==> src/rtl/alu_arb_pkg.sv <==
// Shared types and constants for the round-robin ALU sharing arbiter.
// Optional div/mod-by-zero trapping is enabled with ALU_ARB_DIV0_TRAP_EN.
package alu_arb_pkg;

  typedef enum logic {
    IDLE = 1'b0,
    EXEC = 1'b1
  } arb_state_t;

  localparam logic [7:0] OP_DIV = 8'h03;
  localparam logic [7:0] OP_MOD = 8'h04;

  localparam int unsigned DEF_WAIT_CYC = 2;
  // Hold counter wide enough for WAIT_CYC up to 15.
  localparam int unsigned CNT_W = 4;

endpackage

==> src/rtl/alu_rr_grant.sv <==
// Combinational round-robin grant: search starts one past the last winner.
module alu_rr_grant
  import alu_arb_pkg::*;
#(
  parameter int unsigned NUM_REQ = 4
) (
  input  logic [NUM_REQ-1:0]         req,
  input  logic [$clog2(NUM_REQ)-1:0] last_grant,
  output logic [NUM_REQ-1:0]         grant,
  output logic [$clog2(NUM_REQ)-1:0] grant_id,
  output logic                       any
);

  localparam int unsigned ID_W = $clog2(NUM_REQ);

  logic [ID_W-1:0] w_idx;

  always_comb begin
    grant    = '0;
    grant_id = '0;
    any      = 1'b0;
    w_idx    = '0;
    for (int unsigned k = 1; k <= NUM_REQ; k++) begin
      w_idx = ID_W'((32'(last_grant) + k) % NUM_REQ);
      if (!any && req[w_idx]) begin
        any          = 1'b1;
        grant_id     = w_idx;
        grant[w_idx] = 1'b1;
      end
    end
  end

endmodule

==> src/rtl/alu_share_arb.sv <==
// Arbitrates NUM_REQ requesters onto one shared combinational ALU, holding its
// inputs WAIT_CYC cycles before capture. Define ALU_ARB_DIV0_TRAP_EN to trap div/mod by zero.
module alu_share_arb
  import alu_arb_pkg::*;
#(
  parameter int unsigned NUM_REQ  = 4,
  parameter int unsigned DATA_W   = 16,
  parameter int unsigned OP_W     = 8,
  parameter int unsigned WAIT_CYC = DEF_WAIT_CYC
) (
  input  logic                      clk,
  input  logic                      rst,
  input  logic [NUM_REQ-1:0]        req_valid,
  output logic [NUM_REQ-1:0]        req_ready,
  input  logic [NUM_REQ*DATA_W-1:0] req_a,
  input  logic [NUM_REQ*DATA_W-1:0] req_b,
  input  logic [NUM_REQ*OP_W-1:0]   req_op,
  output logic [NUM_REQ-1:0]        rsp_valid,
  output logic [DATA_W-1:0]         rsp_result,
  output logic                      rsp_carry,
  output logic                      rsp_err,
  output logic                      busy,
  output logic [DATA_W-1:0]         alu_operand_a,
  output logic [DATA_W-1:0]         alu_operand_b,
  output logic [OP_W-1:0]           alu_operation,
  input  logic [DATA_W-1:0]         alu_result,
  input  logic                      alu_carry_out
);

  localparam int unsigned ID_W = $clog2(NUM_REQ);

  arb_state_t          r_state, w_state_nxt;
  logic [ID_W-1:0]     r_last_grant, r_id;
  logic [CNT_W-1:0]    r_cnt;
  logic [DATA_W-1:0]   r_alu_a, r_alu_b, r_rsp_result;
  logic [OP_W-1:0]     r_alu_op;
  logic [NUM_REQ-1:0]  r_rsp_valid;
  logic                r_rsp_carry;

  logic [NUM_REQ-1:0]  w_grant;
  logic [ID_W-1:0]     w_grant_id;
  logic                w_any, w_accept, w_done, w_trap, w_trap_pend;
  logic [DATA_W-1:0]   w_sel_a, w_sel_b;
  logic [OP_W-1:0]     w_sel_op;

  alu_rr_grant #(.NUM_REQ(NUM_REQ)) u_grant (
    .req        (req_valid),
    .last_grant (r_last_grant),
    .grant      (w_grant),
    .grant_id   (w_grant_id),
    .any        (w_any)
  );

  assign w_accept  = w_any && (r_state == IDLE) && !rst;
  assign req_ready = w_accept ? w_grant : '0;

  // Payload mux for the winning requester.
  always_comb begin
    w_sel_a  = '0;
    w_sel_b  = '0;
    w_sel_op = '0;
    for (int i = 0; i < NUM_REQ; i++) begin
      if (w_grant[i]) begin
        w_sel_a  = req_a[i*DATA_W +: DATA_W];
        w_sel_b  = req_b[i*DATA_W +: DATA_W];
        w_sel_op = req_op[i*OP_W +: OP_W];
      end
    end
  end

`ifdef ALU_ARB_DIV0_TRAP_EN
  logic r_trap_pend, r_rsp_err;

  assign w_trap = w_accept && (w_sel_b == '0) &&
                  ((w_sel_op == OP_W'(OP_DIV)) || (w_sel_op == OP_W'(OP_MOD)));
  assign w_trap_pend = r_trap_pend;
  assign rsp_err     = r_rsp_err;

  // Trapped requests answer one edge after accept without touching the ALU.
  always_ff @(posedge clk) begin
    if (rst) begin
      r_trap_pend <= 1'b0;
      r_rsp_err   <= 1'b0;
    end else begin
      r_trap_pend <= w_trap;
      if (r_trap_pend) r_rsp_err <= 1'b1;
      else if (w_done) r_rsp_err <= 1'b0;
    end
  end
`else
  assign w_trap      = 1'b0;
  assign w_trap_pend = 1'b0;
  assign rsp_err     = 1'b0;
`endif

  always_comb begin
    w_state_nxt = r_state;
    w_done      = 1'b0;
    case (r_state)
      IDLE: if (w_accept && !w_trap) w_state_nxt = EXEC;
      EXEC: begin
        if (r_cnt == CNT_W'(WAIT_CYC - 1)) begin
          w_state_nxt = IDLE;
          w_done      = 1'b1;
        end
      end
      default: w_state_nxt = IDLE;
    endcase
  end

  always_ff @(posedge clk) begin
    if (rst) begin
      r_state      <= IDLE;
      r_last_grant <= ID_W'(NUM_REQ - 1);
      r_id         <= '0;
      r_cnt        <= '0;
      r_alu_a      <= '0;
      r_alu_b      <= '0;
      r_alu_op     <= '0;
      r_rsp_valid  <= '0;
      r_rsp_result <= '0;
      r_rsp_carry  <= 1'b0;
    end else begin
      r_state     <= w_state_nxt;
      r_rsp_valid <= '0;
      if (w_accept) begin
        r_last_grant <= w_grant_id;
        r_id         <= w_grant_id;
        r_cnt        <= '0;
        if (!w_trap) begin
          r_alu_a  <= w_sel_a;
          r_alu_b  <= w_sel_b;
          r_alu_op <= w_sel_op;
        end
      end else if (r_state == EXEC) begin
        r_cnt <= r_cnt + CNT_W'(1);
      end
      if (w_done) begin
        r_rsp_valid  <= NUM_REQ'(1) << r_id;
        r_rsp_result <= alu_result;
        r_rsp_carry  <= alu_carry_out;
      end else if (w_trap_pend) begin
        r_rsp_valid  <= NUM_REQ'(1) << r_id;
        r_rsp_result <= '1;
        r_rsp_carry  <= 1'b0;
      end
    end
  end

  assign busy          = (r_state == EXEC);
  assign rsp_valid     = r_rsp_valid;
  assign rsp_result    = r_rsp_result;
  assign rsp_carry     = r_rsp_carry;
  assign alu_operand_a = r_alu_a;
  assign alu_operand_b = r_alu_b;
  assign alu_operation = r_alu_op;

endmodule

==> config.mk <==
export PLATFORM = asap7
export DESIGN_NAME = alu_share_arb
export DESIGN_NICKNAME = d
export VERILOG_FILES = /design/src/rtl/alu_arb_pkg.sv /design/src/rtl/alu_rr_grant.sv /design/src/rtl/alu_share_arb.sv
export SDC_FILE = /design/constraint.sdc
export NUM_CORES = 1
export LEC_CHECK = 0
export BUFFER_PORTS_ARGS = -buffer_cell BUFx2_ASAP7_75t_R
export CORE_MARGIN = 1
export CORE_UTILIZATION = 48
export CORNER = TC
export DETAILED_ROUTE_END_ITERATION = 6
export PLACE_DENSITY_LB_ADDON = 0.2
export SYNTH_ARGS = -nofsm -noshare
export SYNTH_HDL_FRONTEND = slang
export SYNTH_HIERARCHICAL = 1
export SYNTH_MINIMUM_KEEP_SIZE = 0
export SYNTH_SLANG_ARGS = --single-unit
==> constraint.sdc <==
# times in ps, capacitances in fF
create_clock -name clk -period 330 [get_ports clk]
set_clock_uncertainty 10 [all_clocks]
set_input_delay 16.5 -clock clk [delete_from_list [all_inputs] [get_ports clk]]
set_output_delay 16.5 -clock clk [all_outputs]
set_load 5 [all_outputs]
==> flow_metrics.tcl, run 1 <==
set metrics [dict create \
    status "complete, no violations" \
    port_buffers 248 \
    grt_pass1_wl_um 2975 \
    crit_cells 10 \
    ys_async_sr_fraction 0 \
    worstHoldPathType "in2reg" \
    ys_seq_elements 70 \
    power_density_nw_per_um2 9344 \
    grt_pass1_vias 6342 \
    clk_latency_ps 64 \
    initial_core_util 0.4898 \
    hold_depth 3 \
    crit_buf_inv 4 \
    period_needed_ps 327.7 \
    rsz0062_at_grt "yes" \
    numCtsBuffers 9 \
    critPathMaxFanout 7 \
    synth_common_cells "AO21x1, INVx1, DFFHQNx1" \
    setup.worst_path.end "alu_operand_a[13]" \
    yosysMostFrequentCell "AO21x1" \
    synth_top_area_frac 0.3210 \
    die_y_um 13.51 \
    vias 6665 \
    die_area_um2 182.5 \
    cp-end-kind "register" \
    final_hold_viol_count 0 \
    tns_ps 0 \
    yosys-top-cells-area "DFFHQNx1, AO21x1, OA211x2, AO221x1, AND2x2" \
    drive_above_1_share 0.6423 \
    drv_cap 0 \
    crit_arrival_ps 377 \
    r2r_end "alu_operand_a[13]" \
    setup_viol 0 \
    overflow 0 \
    reg2reg_slack_ps 2 \
    synth_top_area_cell "DFFHQNx1" \
    netlist_instances 539 \
    rr_worst_depth 10 \
    grt_max_degree 38 \
    syn_area_um2 63.58 \
    diodes 0 \
    drc 0 \
    clk_pin_slew_worst_paths_ps 25 \
    cp_slowest_cell "DFFHQNx1" \
    path_cells "INVx2 > BUFx6f > OAI21x1 > OA211x2 > BUFx6f > BUFx12f > AO21x1 > AO21x1 > AO221x1 > OA211x2" \
    critPathLaunch "r_last_grant[1]" \
    firstDrtPassIters 4 \
    track_usage 0.1275 \
    avgSynthCellArea_um2 0.1180 \
    synth.distinct_cells 30 \
    drv_slew 0 \
    place_congestion 0.5723 \
    rr_startpoint "r_last_grant[1]" \
    synth-main-ff-cell "DFFHQNx1" \
    drt_iter0_markers 180 \
    cts_tree "done" \
    cts_buffer_depth 2 \
    ir_drop_mv 4.580 \
    whs_ps 3.120 \
    cpLargestDelayFamily "compound AO/OA/AOI/OAI gates" \
    ctsHtreeMaxLevel 3 \
    period_share 0.9931 \
    worst_pin_slew_ps 118.2 \
    core_um2 129.8 \
    maxSlewHeadroom 0.6308 \
    area_growth_pct 48.84 \
    rows 42 \
    worstSetupPathType "reg2reg" \
    clockRootBuffer "BUFx4" \
    ys_seq_area_frac 0.3210 \
    finalNetCount 1068 \
    wirelength_um 2037 \
    yosysWarnings 33 \
    fmax_mhz 3051 \
    slowest_delay_ps 55 \
    via_per_inst 6.850 \
    leakagePower_nw 90.97 \
    io_pins 250 \
    cp_data_required_time_ps 379 \
    clock_sinks 70 \
    cp-start-kind "register" \
    die_x_um 13.51 \
    detail-route-antenna-nets 0 \
    syn-num-nets 722 \
    drt-wirelength-per-cell_um 2.094 \
    dpl.hpwl_um 1353 \
]
==> registers in the layout, indices dropped and copies added (netlist names) <==
| name | flops |
|---|---|
| busy | 1 |
| r_last_grant | 2 |
| alu_operation | 8 |
| r_id | 2 |
| rsp_valid | 4 |
| alu_operand_b | 16 |
| rsp_result | 16 |
| r_cnt | 4 |
| rsp_carry | 1 |
| alu_operand_a | 16 |
==> per-stage QoR <==
step                area, µm²  setup WS, ps  utilization  power (mW)  cells
floorplan               63.58         26.56            -      0.5203    539
finish                  94.64         2.283       0.7290      0.8843    973
CTS                     91.87         2.033       0.7077      0.8659    951
global route            94.64        -4.032       0.7290      0.9073    973
global placement        82.01         11.78       0.6317      0.5939    840
detailed placement      82.01         6.631       0.6317      0.5963    840
==> cell type report <==
class                      count  area (µm²)
clock buffer                  14       2.552
tie                            1     0.04374
tap                           84       2.449
sequential                    70       20.41
fill                         668       35.18
multi-input combinational    337       35.02
timing repair buffer         386       30.44
clock inverter                 1      0.1021
inverter                      80       3.616
==> worst min-delay path: stages <==
cell and delay (ps):
BUFx2 20, OA211x2 34, AO22x1 22
==> worst min path at each step <==
stage	from	endpoint	slack, ps
2_1_floorplan	rst	rsp_valid[3]	15
3_3_place_gp	rst	rsp_valid[3]	41
3_5_place_dp	rst	rsp_valid[3]	41
4_1_cts	req_op[27]	alu_operation[3]	0.02
5_1_grt	req_valid[2]	r_id[1]	0.01
6_report	req_valid[2]	r_id[1]	3
==> cells by family after synthesis <==
group,share of synthesized area
AOI/OAI and AO/OA,0.4068
xor gates and xnor gates,0.007567
buffers and inverters,0.1284
DFF,0.3210
other,0.0006879
and+or+nand+nor,0.1355
==> what timing repair did <==
item | CTS | global route
setup buffers | 1 | 9
gates cloned | 2 | 8
pin swaps | 0 | 3
setup endpoints to repair | 3 | 6
resized for setup | 5 | 27
hold buffers | 93 | 5
endpoints found under the hold margin | 60 | 5
==> metal layers <==
metal | vias to the layer above | share of wire | wire (µm) | global-route usage
M7 | - | 0 | 0 | 0
M6 | 0 | 0.0015 | 3 | 0
M5 | 2 | 0.063 | 128 | 0.05286
M4 | 138 | 0.17 | 339 | 0.07021
M3 | 625 | 0.45 | 913 | 0.2470
M2 | 3319 | 0.32 | 652 | 0.2572
M1 | 2581 | - | - | -
==> report_power, final <==
group	internal, mW	total [mW]	switching, mW
logic	0.186	0.341	0.155
registers	0.281	0.289	0.00873
clock network	0.159	0.254	0.0952
==> cells in the final DEF (no fill, tap or decap), drive strengths merged <==
master | synthesis | layout
OA31 | 2 | 2
BUF | 51 | 400
OA21 | 41 | 41
AO21 | 92 | 92
OR4 | 3 | 3
XNOR2 | 2 | 2
OR3 | 3 | 3
AO32 | 9 | 9
XOR2 | 1 | 1
AO22 | 3 | 3
OAI21 | 2 | 2
TIELO | 1 | 1
AO221 | 33 | 33
AND2 | 55 | 55
OA22 | 2 | 2
AND3 | 9 | 9
OA211 | 55 | 55
NAND2 | 21 | 21
INV | 80 | 81
NOR2 | 4 | 4
DFFHQN | 70 | 70
Note: power is estimated with default switching activity, not from simulation.
==> inputs of run 2 (changes only) <==
--- a/config.mk
+++ b/config.mk
@@ -5,10 +5,12 @@
 export SDC_FILE = /design/constraint.sdc
 export NUM_CORES = 1
 export LEC_CHECK = 0
+export ABC_AREA = 1
 export BUFFER_PORTS_ARGS = -buffer_cell BUFx2_ASAP7_75t_R
 export CORE_MARGIN = 1
-export CORE_UTILIZATION = 48
+export CORE_UTILIZATION = 52
 export CORNER = TC
+export CTS_BUF_LIST = BUFx4_ASAP7_75t_R BUFx8_ASAP7_75t_R
 export DETAILED_ROUTE_END_ITERATION = 6
 export PLACE_DENSITY_LB_ADDON = 0.2
 export SYNTH_ARGS = -nofsm -noshare
==> run 2 against run 1 <==
Net effect: the run now ends with negative setup slack unresolved; critical endpoint is now alu_operand_a[15]; cell area grew 44%; largest cell class is now non-clock buffers; global-route usage up 2.9 points; combinational power rose to 5.8 times the previous value; setup slack lost 95 ps.
==> flow_metrics.tcl, run 2 <==
set metrics [dict create \
    status "complete, but fails checks" \
    violations "negative setup slack" \
    vias 9607 \
    path_cells "INVx3 > BUFx6f > AND2x4 > NOR2x2 > NOR2x2 > NOR2x2 > NAND3x2 > NOR2x1 > NOR2x1 > NAND2x2 > BUFx6f > INVx4 > NAND2x2 > BUFx6f > BUFx12f > OAI21x1 > NAND3x1 > AOI21x1" \
    drv_slew 0 \
    die_x_um 14.30 \
    wl_m3_um 1790 \
    drt_iter0_markers 163 \
    leakagePower_nw 133.2 \
    clockRootBuffer "BUFx4" \
    maxSlewHeadroom 0.5185 \
    overflow 0 \
    diodes 0 \
    yosys-top-cells-area "DFFHQNx1, AOI21x1, OAI21x1, NAND3x1, INVx1" \
    grt_pass1_wl_um 4114 \
    clk_latency_ps 67 \
    period_share 1.282 \
    drc 0 \
    yosysMostFrequentCell "AOI21x1" \
    utilization 0.9141 \
    synth_common_cells "AOI21x1, INVx1, DFFHQNx1" \
    worstSetupPathType "reg2reg" \
    wirelength_um 3376 \
    cp-end-kind "register" \
    via_per_inst 6.699 \
    die_y_um 14.30 \
    cp_data_required_time_ps 372 \
    final_hold_viol_count 0 \
    io_pins 250 \
    ys_seq_elements 70 \
    drive_above_1_share 0.6094 \
    ys_async_sr_fraction 0 \
    synth-main-ff-cell "DFFHQNx1" \
    synth_top_area_cell "DFFHQNx1" \
    syn-num-nets 864 \
    track_usage 0.1564 \
    power_density_nw_per_um2 18740 \
    period_needed_ps 422.9 \
    worstHoldPathType "in2reg" \
    grt_pass1_vias 8417 \
    drt-wirelength-per-cell_um 2.354 \
    drv_cap 0 \
    syn_area_um2 78.67 \
    numCtsBuffers 9 \
    netlist_instances 681 \
    clk_pin_slew_worst_paths_ps 27 \
    ys_seq_area_frac 0.2595 \
    finalNetCount 1522 \
    initial_core_util 0.5282 \
    rows 45 \
    cp_slowest_cell "DFFHQNx1" \
    synth.distinct_cells 33 \
    ctsHtreeMaxLevel 3 \
    rsz0062_at_grt "yes" \
    avgSynthCellArea_um2 0.1155 \
    firstDrtPassIters 4 \
    core_um2 148.9 \
    worst_pin_slew_ps 154.1 \
    slowest_delay_ps 59 \
    ir_drop_mv 6.415 \
    grt_max_degree 34 \
    clock_sinks 70 \
    area_growth_pct 73.05 \
    dpl.hpwl_um 1610 \
    wl_m4_um 397 \
    crit_arrival_ps 465 \
    die_area_um2 204.5 \
    place_congestion 0.5846 \
    cts_buffer_depth 2 \
    cts_tree "done" \
    preCtsSetupSlack_ps -56.49 \
    synth_top_area_frac 0.2595 \
    detail-route-antenna-nets 0 \
    setup_ws_ps -92.91 \
    cp-start-kind "register" \
    whs_ps 0.03698 \
    port_buffers 248 \
    fmax_mhz 2365 \
    yosysWarnings 33 \
    wl_m2_um 906 \
    final_cell_mix "BUFx2, AOI21x1, INVx1" \
    setup_viol 53 \
    fillCellCount 402 \
    final_common_cell "BUFx2" \
    critPathMaxFanout 6 \
]
==> run 2: cell count changes after synthesis, moves of 12 or more <==
cell / before / now
AND2x2: 53 / 32
AOI21x1: 0 / 137
BUFx2: 34 / 22
OA211x2: 55 / 0
OR2x2: 0 / 30
AO221x1: 33 / 0
OAI21x1: 2 / 66
OA21x2: 41 / 1
NOR2x1: 3 / 15
NAND3x1: 0 / 37
AO21x1: 92 / 22
NAND2x1: 21 / 57
INVx1: 76 / 126
==> run 2: path summary, 6_finish.rpt <==
path | slack, ps | endpoint | cells past startpoint | from
max | -93 | alu_operand_a[15] | 18 | r_last_grant[0]
min reg2reg | 50 | rsp_valid[2] | 1 | r_id[0]
min | 0.04 | alu_operand_a[4] | 6 | req_a[20]
max reg2reg | -93 | alu_operand_a[15] | 18 | r_last_grant[0]
==> run 2: repair_timing <==
item / CTS / global route
hold endpoints to repair: 57 / 40
resized for setup: 46 / 24
hold buffers: 216 / 135
gates cloned: 7 / 2
pin swaps: 18 / 27
setup buffers: 16 / 14
setup endpoints to repair: 53 / 53
==> run 2: metal layers <==
metal / track usage / share of wire / vias to the layer above
M1: - / - / 3466
M2: 0.3114 / 0.27 / 4872
M3: 0.3283 / 0.53 / 1005
M4: 0.03881 / 0.12 / 256
M5: 0.07951 / 0.081 / 4
M6: 0.0009363 / 0.00030 / 4
M7: 0.0008333 / 0.0024 / -
==> run 2: worst max-delay path: cells and delay by family (launching register included) <==
family / cells / cell delay (ps)
buffers and inverters: 6 / 118
DFF: 1 / 59
AOI/OAI and AO/OA: 2 / 30
and+or+nand+nor: 10 / 184
==> run 2: final cells by class <==
cell class | instances | area [µm²] | area share
inverters | 134 | 6.167 | 0.04530
well taps | 90 | 2.624 | 0.01928
clock buffers | 10 | 1.021 | 0.007496
multi-input cells | 433 | 50.24 | 0.3690
clock inverters | 6 | 0.5686 | 0.004176
repair buffers | 690 | 55.07 | 0.4045
flip-flops and latches | 70 | 20.41 | 0.1499
tie cells | 1 | 0.04374 | 0.0003213
==> run 2: cell families after synthesis <==
kind of cell | share of synthesized area
flip-flops | 0.2595
XOR/XNOR | 0.004262
other | 0.0005560
buffers and inverters | 0.1268
AO/OA/AOI/OAI | 0.3341
AND/OR/NAND/NOR | 0.2748
==> run 2: per-stage QoR <==
step                total power, mW  setup TNS [ps]  cell area, µm²  instances
floorplan                     1.713           -2660           81.02        681
global placement              1.970           -2229           103.2       1032
detailed placement            1.991           -2604           103.2       1032
CTS                           2.354           -3567           124.4       1287
global route                  2.607           -4856           136.1       1434
finish                        2.552           -4306           136.1       1434
==> run 2: power by group <==
part           total, mW  switching [mW]  internal [mW]
logic               1.97            1.15          0.819
registers          0.408          0.0361          0.372
clock network      0.176           0.112         0.0647
==> inputs of run 3 (changes only) <==
--- a/config.mk
+++ b/config.mk
@@ -7,6 +7,7 @@
 export LEC_CHECK = 0
 export ABC_AREA = 1
 export BUFFER_PORTS_ARGS = -buffer_cell BUFx2_ASAP7_75t_R
+export CORE_ASPECT_RATIO = 0.6
 export CORE_MARGIN = 1
 export CORE_UTILIZATION = 52
 export CORNER = TC
==> run 3 against run 2 <==
Net effect: the flow still finishes with violations (negative setup slack); wire length up 1.4%; combinational power up 3%; setup slack worse by 14 ps; maximum frequency decreased by 3.3%; sequential power barely moved; first-iteration DRC count is 19% lower; core utilization rose by 3.8 points; die area increased by 0.78%; clock power rose by 3%; via count increased by 1.1%; critical path type is now reg2out; largest cell class unchanged.
==> flow_metrics.tcl, run 3 (synthesis results as in run 2) <==
set metrics [dict create \
    ir_drop_mv 8.857 \
    wl_m4_um 573 \
    crit_arrival_ps 411 \
    pwr-share-comb 0.774 \
    preCtsSetupSlack_ps -64.65 \
    core_um2 145.2 \
    cts_buffer_depth 2 \
    drc 0 \
    clockRootBuffer "BUFx4" \
    final_common_cell "BUFx2" \
    setup_ws_ps -107.1 \
    dp_cells 1008 \
    overflow 0 \
    cts_tree "done" \
    power_density_nw_per_um2 18910 \
    drv_slew 0 \
    grt_pass1_vias 8478 \
    cp-start-kind "register" \
    cp-end-kind "output port" \
    period_needed_ps 437.1 \
    initial_core_util 0.5417 \
    dpl.hpwl_um 1690 \
    tns_ps -4774 \
    numCtsBuffers 9 \
    diodes 0 \
    critPathMaxFanout 5 \
    detail-route-antenna-nets 0 \
    leakagePower_nw 136.4 \
    drv_cap 0 \
    status "complete, but fails checks" \
    via_per_inst 6.809 \
    setup_viol 53 \
    rsz0062_at_grt "yes" \
    ctsHtreeMaxLevel 3 \
    whs_ps 0.5387 \
    io_pins 250 \
    clk_pin_slew_worst_paths_ps 32 \
    utilization 0.9519 \
    place_congestion 0.5470 \
    die_x_um 17.88 \
    multi_input_area_um2 50.43 \
    worstHoldPathType "in2reg" \
    vias 9717 \
    port_buffers 248 \
    cp_data_required_time_ps 304 \
    power.internal_mw 1.289 \
    drt-wirelength-per-cell_um 2.399 \
    wl_m2_um 973 \
    drt_iter0_markers 132 \
    firstDrtPassIters 4 \
    worstSetupPathType "reg2out" \
    die_area_um2 206.1 \
    track_usage 0.1523 \
    switching_share 0.5069 \
    drive_above_1_share 0.6152 \
    finalPower_mw 2.615 \
    violations "negative setup slack" \
    period_share 1.325 \
    final_cell_mix "BUFx2, AOI21x1, INVx1" \
    placed_area_um2 102.6 \
    pwr-share-seq 0.156 \
    maxSlewHeadroom 0.4068 \
    area_growth_pct 75.74 \
    fillCellCount 291 \
    final_hold_viol_count 0 \
    seq_area_um2 20.41 \
    power_frac_clock 0.070 \
    p_sw_mw 1.325 \
    clk_latency_ps 66 \
    final_area_um2 138.3 \
    grt_max_degree 43 \
    worst_pin_slew_ps 189.8 \
    rows 34 \
    clock_sinks 70 \
    finalNetCount 1537 \
    wirelength_um 3423 \
    wl_m3_um 1662 \
    top_layer "M5" \
    fmax_mhz 2288 \
    grt_pass1_wl_um 4088 \
    instances_no_fill 1427 \
    die_y_um 11.53 \
]
==> run 3: path summary, 6_finish.rpt <==
kind | cells after the start | startpoint | slack [ps] | endpoint
setup / recovery | 11 | r_last_grant[0] | -107 | req_ready[2]
hold / removal | 6 | req_op[15] | 0.5 | alu_operation[7]
setup reg to reg | 17 | r_last_grant[0] | -105 | alu_operand_b[3]
hold reg to reg | 1 | r_id[1] | 48 | rsp_valid[1]
==> run 3: metal layers <==
| metal | vias to the layer above | track usage |
|---|---|---|
| M6 | 0 | 0 |
| M7 | - | 0 |
| M3 | 1123 | 0.3151 |
| M2 | 4893 | 0.3049 |
| M5 | 0 | 0.05406 |
| M4 | 206 | 0.06876 |
| M1 | 3495 | - |
==> run 3: cell type report <==
type                       count  area share
sequential                    70      0.1476
timing repair buffer         704      0.4114
clock buffer                   9    0.006643
tap                           68     0.01434
inverter                     134     0.04450
timing repair inverter         1   0.0004218
clock inverter                 7     0.01002
multi-input combinational    433      0.3648
tie                            1   0.0003164
==> run 3: critical path, stage by stage, from the launching register on <==
cell,delay [ps]
DFFHQNx1,70
INVx3,21
BUFx6f,26
AND2x2,22
OAI21x1,17
NAND2x2,22
OR4x1,50
NAND2x2,24
BUFx6f,24
NOR2x2,15
AND2x2,31
BUFx6f,19
==> run 3: power by group through the flow <==
stage                     clock network, mW  logic, mW  registers [mW]
after floorplan                           0       1.31           0.408
final                                 0.182       2.02           0.409
after CTS                             0.179       1.83           0.403
after global placement                    0       1.58           0.414
after detailed placement                  0       1.60           0.415
after global routing                  0.188       2.07           0.411
==> run 3: repair_timing <==
item                                    4_1_cts  5_1_grt
endpoints found under the setup margin       53       53
hold endpoints to repair                     57       40
gates cloned                                  9        3
pin swaps                                    27       48
resized for setup                            52       35
hold buffers                                213      147
setup buffers                                21       22
